The PDK used here is IHP SG13G2 with a modified .lib file: the timing, capacitance and power values were changed, while the .lef, .gds and wire RC files are unchanged. All results below are for the modified .lib, and differ from what the original PDK gives.

==> src/rtl/rr_mux_4x1_stream.sv <==
// Four-channel round-robin stream merger with a registered, source-tagged output.
// Define RR_MUX_GRANT_CNT_EN to add saturating per-channel grant counters.
module rr_mux_4x1_stream #(
    parameter int WIDTH = 8
) (
    input  logic               clk,
    input  logic               rst_n,
    input  logic [3:0]         in_valid,
    input  logic [4*WIDTH-1:0] in_data,
    output logic [3:0]         in_ready,
    output logic               out_valid,
    output logic [WIDTH-1:0]   out_data,
    output logic [1:0]         out_sel,
    input  logic               out_ready
`ifdef RR_MUX_GRANT_CNT_EN
    ,
    output logic [4*16-1:0]    grant_cnt
`endif
);

    logic [1:0]       r_last;
    logic             r_out_valid;
    logic [WIDTH-1:0] r_out_data;
    logic [1:0]       r_out_sel;

    logic             w_load;
    logic             w_gnt_vld;
    logic [1:0]       w_gnt;
    logic             w_xfer;
    logic [1:0]       w_idx;

    assign w_load = rst_n & (~r_out_valid | out_ready);

    // Scan from the channel after the last winner, wrapping back to it.
    always_comb begin
        w_gnt_vld = 1'b0;
        w_gnt     = 2'd0;
        w_idx     = 2'd0;
        for (int i = 1; i <= 4; i++) begin
            w_idx = r_last + 2'(i);
            if (!w_gnt_vld && in_valid[w_idx]) begin
                w_gnt_vld = 1'b1;
                w_gnt     = w_idx;
            end
        end
    end

    assign w_xfer = w_gnt_vld & w_load;

    always_comb begin
        in_ready = 4'b0000;
        if (w_xfer) begin
            in_ready[w_gnt] = 1'b1;
        end
    end

    always_ff @(posedge clk) begin
        if (!rst_n) begin
            r_last      <= 2'd3;
            r_out_valid <= 1'b0;
            r_out_data  <= '0;
            r_out_sel   <= 2'd0;
        end else if (w_xfer) begin
            r_last      <= w_gnt;
            r_out_valid <= 1'b1;
            r_out_data  <= in_data[w_gnt*WIDTH +: WIDTH];
            r_out_sel   <= w_gnt;
        end else if (out_ready) begin
            r_out_valid <= 1'b0;
        end
    end

    assign out_valid = r_out_valid;
    assign out_data  = r_out_data;
    assign out_sel   = r_out_sel;

`ifdef RR_MUX_GRANT_CNT_EN
    logic [15:0] r_cnt [4];

    for (genvar k = 0; k < 4; k++) begin : g_cnt
        always_ff @(posedge clk) begin
            if (!rst_n) begin
                r_cnt[k] <= 16'd0;
            end else if (w_xfer && w_gnt == 2'(k)
                         && r_cnt[k] != 16'hFFFF) begin
                r_cnt[k] <= r_cnt[k] + 16'd1;
            end
        end
        assign grant_cnt[k*16 +: 16] = r_cnt[k];
    end
`endif

endmodule

==> config.mk <==
export PLATFORM = ihp-sg13g2
export DESIGN_NAME = rr_mux_4x1_stream
export DESIGN_NICKNAME = d
export VERILOG_FILES = /design/src/rtl/rr_mux_4x1_stream.sv
export SDC_FILE = /design/constraint.sdc
export NUM_CORES = 1
export LEC_CHECK = 0
export BUFFER_PORTS_ARGS = -buffer_cell sg13g2_buf_1
export CORE_MARGIN = 20
export CORE_UTILIZATION = 28
export DETAILED_ROUTE_END_ITERATION = 12
export LIB_FILES = /design/modified/sg13g2_stdcell_typ_1p20V_25C.lib
export PLACE_DENSITY = 0.51
export SLEW_MARGIN = 40
export SYNTH_ARGS = -nofsm -noshare
export SYNTH_HDL_FRONTEND = slang
export SYNTH_SLANG_ARGS = --single-unit
==> constraint.sdc <==
create_clock -name clk -period 1.92 [get_ports clk]
set_input_delay 0.192 -clock clk [delete_from_list [all_inputs] [get_ports clk]]
set_output_delay 0.192 -clock clk [all_outputs]
set_load 0.01 [all_outputs]
==> ihp-sg13g2_excerpts/config.mk <==
# Some lines of ihp-sg13g2/config.mk
# A value set with ?= is a default, which the design's own settings replace.
export DONT_USE_CELLS += \
sg13g2_lgcp_1 \
sg13g2_sighold \
sg13g2_slgcp_1 \
sg13g2_dfrbp_2
export CORE_MARGIN ?= 17.5
export PLACE_DENSITY ?= 0.65
export MIN_ROUTING_LAYER    ?= Metal2
export MAX_ROUTING_LAYER    ?= Metal5
==> ihp-sg13g2_excerpts/tech.lef <==
# Some lines of ihp-sg13g2/lef/sg13g2_tech.lef
LAYER Metal1
  TYPE ROUTING ;
  DIRECTION HORIZONTAL ;
  PITCH 0.42 ;
  WIDTH 0.16 ;
END Metal1
LAYER Metal2
  TYPE ROUTING ;
  DIRECTION VERTICAL ;
  PITCH 0.48 ;
  WIDTH 0.20 ;
END Metal2
LAYER Metal3
  TYPE ROUTING ;
  DIRECTION HORIZONTAL ;
  PITCH 0.42 ;
  WIDTH 0.20 ;
END Metal3
LAYER Metal4
  TYPE ROUTING ;
  DIRECTION VERTICAL ;
  PITCH 0.48 ;
  WIDTH 0.20 ;
END Metal4
LAYER Metal5
  TYPE ROUTING ;
  DIRECTION HORIZONTAL ;
  PITCH 0.42 ;
  WIDTH 0.20 ;
END Metal5
# Some lines of ihp-sg13g2/lef/sg13g2_stdcell.lef
SITE CoreSite
  CLASS CORE ;
  SIZE 0.48 BY 3.78 ;
END CoreSite
==> ihp-sg13g2_excerpts/setRC.tcl <==
# Some lines of ihp-sg13g2/setRC.tcl
# kohm/um and pF/um, for estimates until the routed wires are extracted.
set_layer_rc -layer Metal2 -resistance 2.53519E-03 -capacitance 1.69121E-04
set_layer_rc -layer Metal3 -resistance 1.54329E-03 -capacitance 1.82832E-04
set_layer_rc -layer Metal4 -resistance 6.31424E-04 -capacitance 1.66454E-04
set_layer_rc -layer Metal5 -resistance 6.84051E-04 -capacitance 8.57431E-05
set_wire_rc -signal -resistance 2.07259E-03 -capacitance 1.73072E-04
set_wire_rc -clock -resistance 2.48603E-03 -capacitance 1.44812E-04
==> ihp-sg13g2_excerpts/modified/cells.lib <==
/* modified .lib: these are not the original PDK's values */
/* An excerpt, not the whole library; the values are the modified ones that the flow read. It holds,
   for a selection of cell families, the type with the most total area after synthesis. Some cells
   of the worst setup path after synthesis are included. Some of that path's arcs have their delay
   table, with only the index points near the path's slews and loads. The other tables are samples,
   cut to their first index points. Everything else is left out. */
/* /design/modified/sg13g2_stdcell_typ_1p20V_25C.lib (modified) */
library (sg13g2_stdcell_typ_1p20V_25C) {
  delay_model : table_lookup;
  capacitive_load_unit (1,pf);
  leakage_power_unit : "1pW";
  time_unit : "1ns";
  voltage_unit : "1V";
  nom_voltage : 1.2;
  power_lut_template (POWER_7x7ds1) {
    variable_1 : input_transition_time;
    variable_2 : total_output_net_capacitance;
  }
  lu_table_template (TIMING_DELAY_7x7ds1) {
    variable_1 : input_net_transition;
    variable_2 : total_output_net_capacitance;
  }
  power_lut_template (passive_POWER_7x1ds1) {
    variable_1 : input_transition_time;
  }
  cell (sg13g2_a21o_1) {
    area : 12.7008;
    cell_leakage_power : 166.211;
    pin (X) {
      direction : "output";
      function : "((A1*A2)+B1)";
      timing () {
        related_pin : "A1";
        timing_sense : positive_unate;
        timing_type : combinational;
        cell_rise (TIMING_DELAY_7x7ds1) {
          index_1 ("0.0186, 0.0966, 0.174");
          index_2 ("0.001, 0.0234, 0.039");
          values ( \
            "0.0589612, 0.110566, 0.142695", \
            "0.0851494, 0.136845, 0.168959", \
            "0.103709, 0.156224, 0.188363" \
          );
        }
      }
      internal_power () {
        related_pin : "B1";
        rise_power (POWER_7x7ds1) {
          index_1 ("0.0186, 0.0966, 0.174");
          index_2 ("0.001, 0.0234");
          values ( \
            "0.00601838, 0.0064191", \
            "0.00567553, 0.00601562", \
            "0.00568235, 0.00590884" \
          );
        }
      }
    }
    pin (A1) {
      direction : "input";
      capacitance : 0.00356003;
    }
    pin (A2) {
      direction : "input";
      capacitance : 0.00367762;
    }
    pin (B1) {
      direction : "input";
      capacitance : 0.00344744;
    }
  }
  cell (sg13g2_and3_1) {
    area : 12.7008;
    cell_leakage_power : 76.2642;
    pin (X) {
      direction : "output";
      function : "(A*B*C)";
      timing () {
        related_pin : "A";
        timing_sense : positive_unate;
        timing_type : combinational;
        cell_rise (TIMING_DELAY_7x7ds1) {
          index_1 ("0.0186, 0.0966");
          index_2 ("0.001, 0.0234, 0.039");
          values ( \
            "0.0665263, 0.122476, 0.155009", \
            "0.090058, 0.146385, 0.179131" \
          );
        }
      }
    }
    pin (A) {
      direction : "input";
      capacitance : 0.00248501;
    }
    pin (B) {
      direction : "input";
      capacitance : 0.00246412;
    }
    pin (C) {
      direction : "input";
      capacitance : 0.00247203;
    }
  }
  cell (sg13g2_buf_1) {
    area : 7.2576;
    cell_leakage_power : 107.007;
    pin (X) {
      direction : "output";
      function : "A";
    }
    pin (A) {
      direction : "input";
      capacitance : 0.00228602;
    }
  }
  cell (sg13g2_buf_2) {
    area : 9.072;
    pin (X) {
      direction : "output";
      function : "A";
      timing () {
        related_pin : "A";
        timing_sense : positive_unate;
        timing_type : combinational;
        cell_rise (TIMING_DELAY_7x7ds1) {
          index_1 ("0.174, 0.3294");
          index_2 ("0.001, 0.0468");
          values ( \
            "0.129506, 0.209472", \
            "0.168071, 0.252689" \
          );
        }
      }
    }
    pin (A) {
      direction : "input";
      capacitance : 0.00264545;
    }
  }
  cell (sg13g2_dfrbpq_1) {
    area : 48.9888;
    cell_leakage_power : 377.782;
    pin (Q) {
      direction : "output";
      function : "IQ";
      timing () {
        related_pin : "CLK";
        timing_sense : non_unate;
        timing_type : rising_edge;
        cell_rise (TIMING_DELAY_7x7ds1) {
          index_1 ("0.0186, 0.0966, 0.174");
          index_2 ("0.001, 0.0234");
          values ( \
            "0.135991, 0.192754", \
            "0.168678, 0.225941", \
            "0.19101, 0.248168" \
          );
        }
      }
    }
    pin (CLK) {
      direction : "input";
      capacitance : 0.00351749;
      internal_power () {
        rise_power (passive_POWER_7x1ds1) {
          index_1 ("0.0186, 0.0966");
          values ( \
            "0.0107154, 0.0103407" \
          );
        }
      }
    }
    pin (D) {
      direction : "input";
      capacitance : 0.00180292;
    }
    pin (RESET_B) {
      direction : "input";
      capacitance : 0.00646006;
    }
    ff (IQ,IQN) {
      clear : "RESET_B'";
      clocked_on : "CLK";
      next_state : "D";
    }
  }
  cell (sg13g2_inv_1) {
    area : 5.4432;
    cell_leakage_power : 61.1131;
    pin (Y) {
      direction : "output";
      function : "!(A)";
      timing () {
        related_pin : "A";
        timing_sense : negative_unate;
        timing_type : combinational;
        cell_rise (TIMING_DELAY_7x7ds1) {
          index_1 ("0.0186, 0.0966, 0.174");
          index_2 ("0.001, 0.0234");
          values ( \
            "0.0189195, 0.0781051", \
            "0.0366467, 0.117189", \
            "0.0455026, 0.148148" \
          );
        }
      }
    }
    pin (A) {
      direction : "input";
      capacitance : 0.00338359;
    }
  }
  cell (sg13g2_mux4_1) {
    area : 38.1024;
    cell_leakage_power : 325.483;
    pin (X) {
      direction : "output";
      function : "(A0*(!S0*!S1))+(A1*(S0*!S1))+(A2*(!S0*S1))+(A3*(S0*S1))";
      timing () {
        related_pin : "A0";
        timing_sense : positive_unate;
        timing_type : combinational;
        cell_rise (TIMING_DELAY_7x7ds1) {
          index_1 ("0.0186, 0.0966, 0.174");
          index_2 ("0.001, 0.0234, 0.039");
          values ( \
            "0.126494, 0.199801, 0.241171", \
            "0.15681, 0.230242, 0.271627", \
            "0.182163, 0.256467, 0.297871" \
          );
        }
      }
      internal_power () {
        related_pin : "S1";
        rise_power (POWER_7x7ds1) {
          index_1 ("0.0186, 0.0966, 0.174");
          index_2 ("0.001, 0.0234");
          values ( \
            "0.00996487, 0.0103658", \
            "0.010358, 0.0108436", \
            "0.0107224, 0.0110897" \
          );
        }
      }
    }
    pin (A0) {
      direction : "input";
      capacitance : 0.00275458;
    }
    pin (A1) {
      direction : "input";
      capacitance : 0.00273214;
    }
    pin (A2) {
      direction : "input";
      capacitance : 0.00275324;
    }
    pin (A3) {
      direction : "input";
      capacitance : 0.00281438;
    }
    pin (S0) {
      direction : "input";
      capacitance : 0.00816629;
    }
    pin (S1) {
      direction : "input";
      capacitance : 0.00496787;
    }
  }
  cell (sg13g2_nand2_1) {
    area : 7.2576;
    pin (Y) {
      direction : "output";
      function : "!(A*B)";
      timing () {
        related_pin : "B";
        timing_sense : negative_unate;
        timing_type : combinational;
        cell_fall (TIMING_DELAY_7x7ds1) {
          index_1 ("0.0966, 0.174");
          index_2 ("0.001, 0.0234, 0.039");
          values ( \
            "0.0650669, 0.179915, 0.250186", \
            "0.0806286, 0.214031, 0.287762" \
          );
        }
      }
    }
    pin (A) {
      direction : "input";
      capacitance : 0.00314566;
    }
    pin (B) {
      direction : "input";
      capacitance : 0.00324615;
    }
  }
  cell (sg13g2_nand2b_1) {
    area : 9.072;
    cell_leakage_power : 60.4505;
    pin (Y) {
      direction : "output";
      function : "!(!A_N*B)";
    }
    pin (A_N) {
      direction : "input";
      capacitance : 0.00244398;
    }
    pin (B) {
      direction : "input";
      capacitance : 0.00329765;
    }
  }
  cell (sg13g2_nor2_1) {
    area : 7.2576;
    cell_leakage_power : 84.582;
    pin (Y) {
      direction : "output";
      function : "!(A+B)";
    }
    pin (A) {
      direction : "input";
      capacitance : 0.00325353;
    }
    pin (B) {
      direction : "input";
      capacitance : 0.00312339;
    }
  }
  cell (sg13g2_nor3_1) {
    area : 9.072;
    pin (Y) {
      direction : "output";
      function : "!(A+B+C)";
      timing () {
        related_pin : "C";
        timing_sense : negative_unate;
        timing_type : combinational;
        cell_rise (TIMING_DELAY_7x7ds1) {
          index_1 ("0.0186, 0.0966");
          index_2 ("0.001, 0.0234, 0.039");
          values ( \
            "0.038479, 0.179132, 0.274762", \
            "0.0559496, 0.199724, 0.295729" \
          );
        }
      }
    }
    pin (A) {
      direction : "input";
      capacitance : 0.00322175;
    }
    pin (B) {
      direction : "input";
      capacitance : 0.00323382;
    }
    pin (C) {
      direction : "input";
      capacitance : 0.00310167;
    }
  }
  cell (sg13g2_o21ai_1) {
    area : 9.072;
    cell_leakage_power : 110.177;
    pin (Y) {
      direction : "output";
      function : "!((A1+A2)*B1)";
      timing () {
        related_pin : "A1";
        timing_sense : negative_unate;
        timing_type : combinational;
        cell_rise (TIMING_DELAY_7x7ds1) {
          index_1 ("0.0186, 0.0966");
          index_2 ("0.001, 0.0234");
          values ( \
            "0.0721888, 0.241517", \
            "0.102976, 0.276515" \
          );
        }
      }
    }
    pin (A1) {
      direction : "input";
      capacitance : 0.00360756;
    }
    pin (A2) {
      direction : "input";
      capacitance : 0.00357444;
    }
    pin (B1) {
      direction : "input";
      capacitance : 0.0034343;
    }
  }
  cell (sg13g2_tiehi) {
    area : 7.2576;
    cell_leakage_power : 34.8397;
    pin (L_HI) {
      direction : "output";
      function : "1";
    }
  }
}
# results with the modified .lib
# After elaboration in Yosys (flattened, before gate mapping)
# Index checks and enable logic that the tools add are counted.
# word_totals
ff_bits	13
wordCells	47
out_inout_bits	15
inputBits	39
# classes
n_mux	21
reduce_logical	8
bitwise_logic	4
shifts	1
magnitude_cmp	6
n_addsub	3
# ops
cell	count
32-bit by 6-bit variable part select with 8-bit output	1
2-bit by 3-bit less-than comparator with 1-bit output (second input constant)	5
1-bit two-way mux	11
1-bit binary-select mux with 2-bit select	4
2-bit two-way mux	4
2-bit adder (second input constant)	2
1-bit logical AND	4
4-bit two-way mux	1
1-bit logical NOT	3
2-bit by 1-bit adder with 2-bit output (second input constant)	1
1-bit bitwise AND	2
1-bit demux with 2-bit select	1
2-bit by 1-bit greater-or-equal comparator with 1-bit output (second input constant)	1
2-bit nonzero test	1
1-bit inverter	1
1-bit bitwise OR	1

# Longest topological paths before layout
# depth
depth_word	18
depth_mapped	6
ltp_nobuf	5

# Least setup slack after synthesis
# OpenSTA, ideal clock, no wires.
# synth_timing
kind	input port to output port
start	input port in_valid[0]
end	output port in_ready[2]
cell_stages	6
slack_ns	0.844
required_ns	1.728
path_buffers	1
arrival_time_ns	0.884
cell_sequence	o21ai_1 nor2_1 nor3_1 buf_2 nand2_1 nor2_1
# synth_between
elab_chain_cells	17
# synth_rtl
item	line_no	text
from (decl)	8	input logic [3:0] in_valid,
1-bit binary-select mux with 2-bit select	41	if (!w_gnt_vld && in_valid[w_idx]) begin
1-bit two-way mux (implied by the code)	41	
1-bit two-way mux	41	
1-bit logical NOT	41	
1-bit logical AND	41	
1-bit two-way mux	41	
1-bit logical NOT	41	
1-bit logical AND	41	
1-bit two-way mux	41	
1-bit logical NOT	41	
1-bit logical AND	41	
2-bit two-way mux	41	
2-bit by 3-bit less-than comparator with 1-bit output (implied by the code) / 2-bit by 1-bit greater-or-equal comparator with 1-bit output (equally long branches)	53	in_ready[w_gnt] = 1'b1;
1-bit logical AND (implied by the code)	53	
1-bit two-way mux (implied by the code)	53	
1-bit demux with 2-bit select	53	
4-bit two-way mux *	52	if (w_xfer) begin
to (decl)	10	output logic [3:0] in_ready,
# Mark *: on every way between the ends. The rest lies on a longest branch, timed or not. The select of a mux whose other input is x is not followed.

# Worst setup path in the final report
# layout_timing
start	register r_last[0]
end	output port in_ready[0]
# layout_between
elab_chain_cells	18
# layout_rtl
item	line_no	text
from (decl)	21	logic [1:0] r_last;
from (signal assigned)	64	r_last <= w_gnt;
2-bit by 1-bit adder with 2-bit output	40	w_idx = r_last + 2'(i);
1-bit binary-select mux with 2-bit select	41	
1-bit two-way mux (implied by the code)	41	
1-bit two-way mux	41	
1-bit logical NOT	41	
1-bit logical AND	41	
1-bit two-way mux	41	
1-bit logical NOT	41	
(+2 left out)	--	
1-bit logical NOT	41	
1-bit logical AND	41	
2-bit two-way mux	41	
2-bit by 3-bit less-than comparator with 1-bit output (implied by the code) / 2-bit by 1-bit greater-or-equal comparator with 1-bit output (equally long branches)	53	
1-bit logical AND (implied by the code)	53	
1-bit two-way mux (implied by the code)	53	
1-bit demux with 2-bit select	53	
4-bit two-way mux *	52	
# Marked as above.

# Use of the excerpt's cells after synthesis
# synth_cells_by_type
cell_type	count	area_um2
dfrbpq_1	13	636.9
mux4_1	8	304.8
a21o_1	9	114.3
and3_1	8	101.6
nor2_1	11	79.8
o21ai_1	4	36.3
nand2b_1	3	27.2
nor3_1	3	27.2
buf_1	3	21.8
inv_1	4	21.8
nand2_1	3	21.8
buf_2	1	9.1
tiehi	1	7.3
types not in the excerpt (6)	9	92.5
all cells	80	1502.3

# Slew, load and delay along the worst setup path after synthesis
# OpenSTA, ideal clock, no wires.
# synth_launch
kind	input port to output port
input_arrival_ns	0.1920
# synth_path_arcs
cell_type	arc	edges	input_transition_ns	output_load_pF	arc_delay_ns
o21ai_1	A1 -> Y	fall -> rise	0.0000	0.0032	0.0814
nor2_1	B -> Y	rise -> fall	0.0725	0.0030	0.0300
nor3_1	C -> Y	fall -> rise	0.0193	0.0222	0.1715
buf_2	A -> X	rise -> rise	0.2160	0.0433	0.2150
nand2_1	B -> Y	rise -> fall	0.1100	0.0101	0.1156
nor2_1	B -> Y	fall -> rise	0.0836	0.0100	0.0783
# synth_path_end
arrival_time_ns	0.8838
required_ns	1.7280
slack_ns	0.8442

# results with the modified .lib
==> impl_metrics.toml <==
[hold_path]
type_of_the_tightest_min_delay_check = "in2reg"
min_from = "out_ready"
worstHoldPathCells = 3

[clocking]
h-tree-depth = 1
clk_root_buffer_cell = "sg13g2_buf_4"
clock_sink_count = 13
cts.repair_timing.setup_buffer_count = 0
tritoncts = "built"
number_of_clock_buffers_inserted_by_tritoncts = 3
worst_setup_hold_path_clk_slew_ns = 0.06
cts-root-to-sink-buffers = 2
cts-resized-gates = 0
clock_latency_ns = 0.20
ctsHoldBuffers = 0

[setup_path]
critical_path_peak_fanout = 8
cp_num_cells = 6
critical-path-top-delay-family = "simple AND/OR/NAND/NOR gates"
critical_path.startpoint = "r_last[0]$_SDFFE_PN1P_"
critPathSlowestCell = "sg13g2_buf_1"
worst_r2r_path_depth = 6
worstPathBufferInverterCount = 2
critical_path.cell_chain = "nand2b_1 > nor2_1 > nor3_1 > buf_1 > nor3_1 > buf_1"
timing.rr.start = "r_last[0]$_SDFFE_PN1P_"
worst-setup-path-type = "reg2out"
worstSetupStartpointType = "register"
critPathRequiredTime_ns = 1.73
end_kind = "output port"
slowest_delay_ns = 0.31
cp_data_arrival_time_ns = 1.26

[global_routing]
grt.total_usage = 0.0435
grt_overflow = 0
grt_util_metal2 = 0.107
grt_max_degree = 9
groute.layer.metal3.usage = 0.0713
grt_first_pass_wirelength_mm = 5.90
top_usage_layer = "Metal2"
via_count_of_the_first_global_routing_pass = 875
initial_antenna_violation_count = 0
use_metal4 = 0

[pwr]
pwr_density_cell_nw_per_um2 = 383
total_switching_power_mw = 0.170
share_clk_of_total_power = 0.196
p_sw_frac = 0.218
vdd.ir_drop.worst_v = 0.00250
power_frac_seq = 0.524
power.combinational.fraction = 0.280
p_int_mw = 0.610
report.power.total_mw = 0.780
total_leakage_power_nw = 118

[logic_synthesis]
synth_seq_area_share = 0.424
postSynthRegisterBits = 13
unique_masters_post_synth = 19
syn-cell-area_sq_um = 1500
synth-warning-count = 1
synthesis.area_per_instance_sq_um = 18.8
synth_cells = 80

[die]
well_tap_count = 0
start_util = 0.303
io_pins = 54
die_height_um = 113
floorplan.die.width_um = 113
floorplan.die_area_sq_um = 12800
rows = 18
design.core.area_sq_um = 4960

[placement]
dp_slack_ns = 0.507
globalplace.congestion = 0.544
dp_cells = 147
placed_cell_area_sq_um = 1980
io_buffer_count = 53
detailed_place_hpwl_mm = 3.33

[cells_and_area]
diodes = 0
most-common-layout-cells = "sg13g2_buf_1, sg13g2_dfrbpq_1, sg13g2_tiehi, sg13g2_nor2_1, sg13g2_a21o_1"
layout.core_utilization = 0.410
finalInstanceArea_sq_um = 2040
final_common_cell = "sg13g2_buf_1"
area_growth_pct = 35.6
layout.nets = 191
fraction_of_final_layout_cells_sized_beyond_drive_strength_1 = 0.0265
final_cell_count_no_fill = 151

[run]
max-cap-violations = 0

[timing]
final.min_clock_period_ns = 1.45
max_freq_ghz = 0.689
final.period_utilization = 0.756
timing.setup.tns_ns = 0
worst_hold_slack_ns = 0.211
number_of_endpoints_with_negative_hold_slack_in_the_final_report = 0
worst_slew_pin_slew_ns = 0.324
drv_slew = 0
max_slew_margin = 0.871
finClkSkew_ns = 0.00181
finalSetupViolCount = 0
drv_fanout = 0
setup_repair_after_global_routing_missed_its_margin = "false"
setup_ws_ns = 0.469

[routing]
wl_mm = 3.90
first_iter_violations = 32
detailroute.via_count = 777
post_drt_via_cell_ratio = 5.15
detailedRoute.firstPassIterationCount = 4
post-route-drc-count = 0
antenna_left = 0
wl_on_metal2_mm = 2.18
drt-wirelength-per-cell_um = 25.8
metal3WireLength_mm = 1.71
metal4_length_um = 5

[run_status]
outcome = "finished clean"
==> logic make-up (layout without fill, tap and decap cells) <==
family | count (synthesis) | after routing | share of synthesized area
buffers and inverters | 9 | 68 | 0.0447
flip-flops | 13 | 13 | 0.424
other | 1 | 13 | 0.00483
AND/OR/NAND/NOR | 33 | 33 | 0.205
AO/OA/AOI/OAI | 16 | 16 | 0.118
multiplexers | 8 | 8 | 0.203
==> state kept, by name (all words and copies together), names as in the netlist <==
register and count:
out_valid 1, out_sel 2, out_data 8, r_last 2
==> power by group through the flow <==
| stage | combinational, mW | clock (mW) | sequential (mW) |
|---|---|---|---|
| 3_5_place_dp | 0.222 | 0 | 0.415 |
| 5_1_grt | 0.238 | 0.168 | 0.411 |
| 6_report | 0.219 | 0.153 | 0.409 |
| 4_1_cts | 0.223 | 0.158 | 0.409 |
| 2_1_floorplan | 0.152 | 0 | 0.419 |
| 3_3_place_gp | 0.221 | 0 | 0.414 |
==> synthesized netlist by cell type, drive strengths merged <==
| library cell | count | area, sq um |
|---|---|---|
| nand2b | 3 | 27.2 |
| mux4 | 8 | 305 |
| nor4 | 1 | 10.9 |
| nand3 | 1 | 9.07 |
| o21ai | 4 | 36.3 |
| dfrbpq | 13 | 637 |
| nand3b | 1 | 12.7 |
| buf | 5 | 45.4 |
| nor2 | 11 | 79.8 |
| a21oi | 3 | 27.2 |
| nand2 | 3 | 21.8 |
| tiehi | 1 | 7.26 |
| nor2b | 2 | 18.1 |
| a21o | 9 | 114 |
| and3 | 8 | 102 |
| nor3 | 3 | 27.2 |
| inv | 4 | 21.8 |
==> layer usage <==
layer | share of wire | up-vias
Metal1 | - | 437
Metal3 | 0.44 | 6
Metal5 | 0 | -
Metal4 | 0.0013 | 0
Metal2 | 0.56 | 334
==> final cells by class <==
class	instances	area, sq um
Fill cell	326	2930
Multi-Input combinational cell	57	791
Sequential cell	13	637
Timing Repair Buffer	60	435
Tie cell	13	94.3
Clock buffer	4	58.1
Inverter	4	21.8
==> final timing paths <==
kind | end | slack, ns
setup / recovery | in_ready[0] | 0.47
setup reg to reg | out_data[0]$_SDFFE_PN0P_ | 0.66
hold reg to reg | r_last[0]$_SDFFE_PN1P_ | 0.27
hold / removal | out_valid$_SDFFE_PN0P_ | 0.21
==> worst min-delay path: stages <==
cell	delay (ns)
sg13g2_buf_1	0.05
sg13g2_nand2b_1	0.09
sg13g2_a21oi_1	0.05
Note: power is estimated with default switching activity, not from simulation.
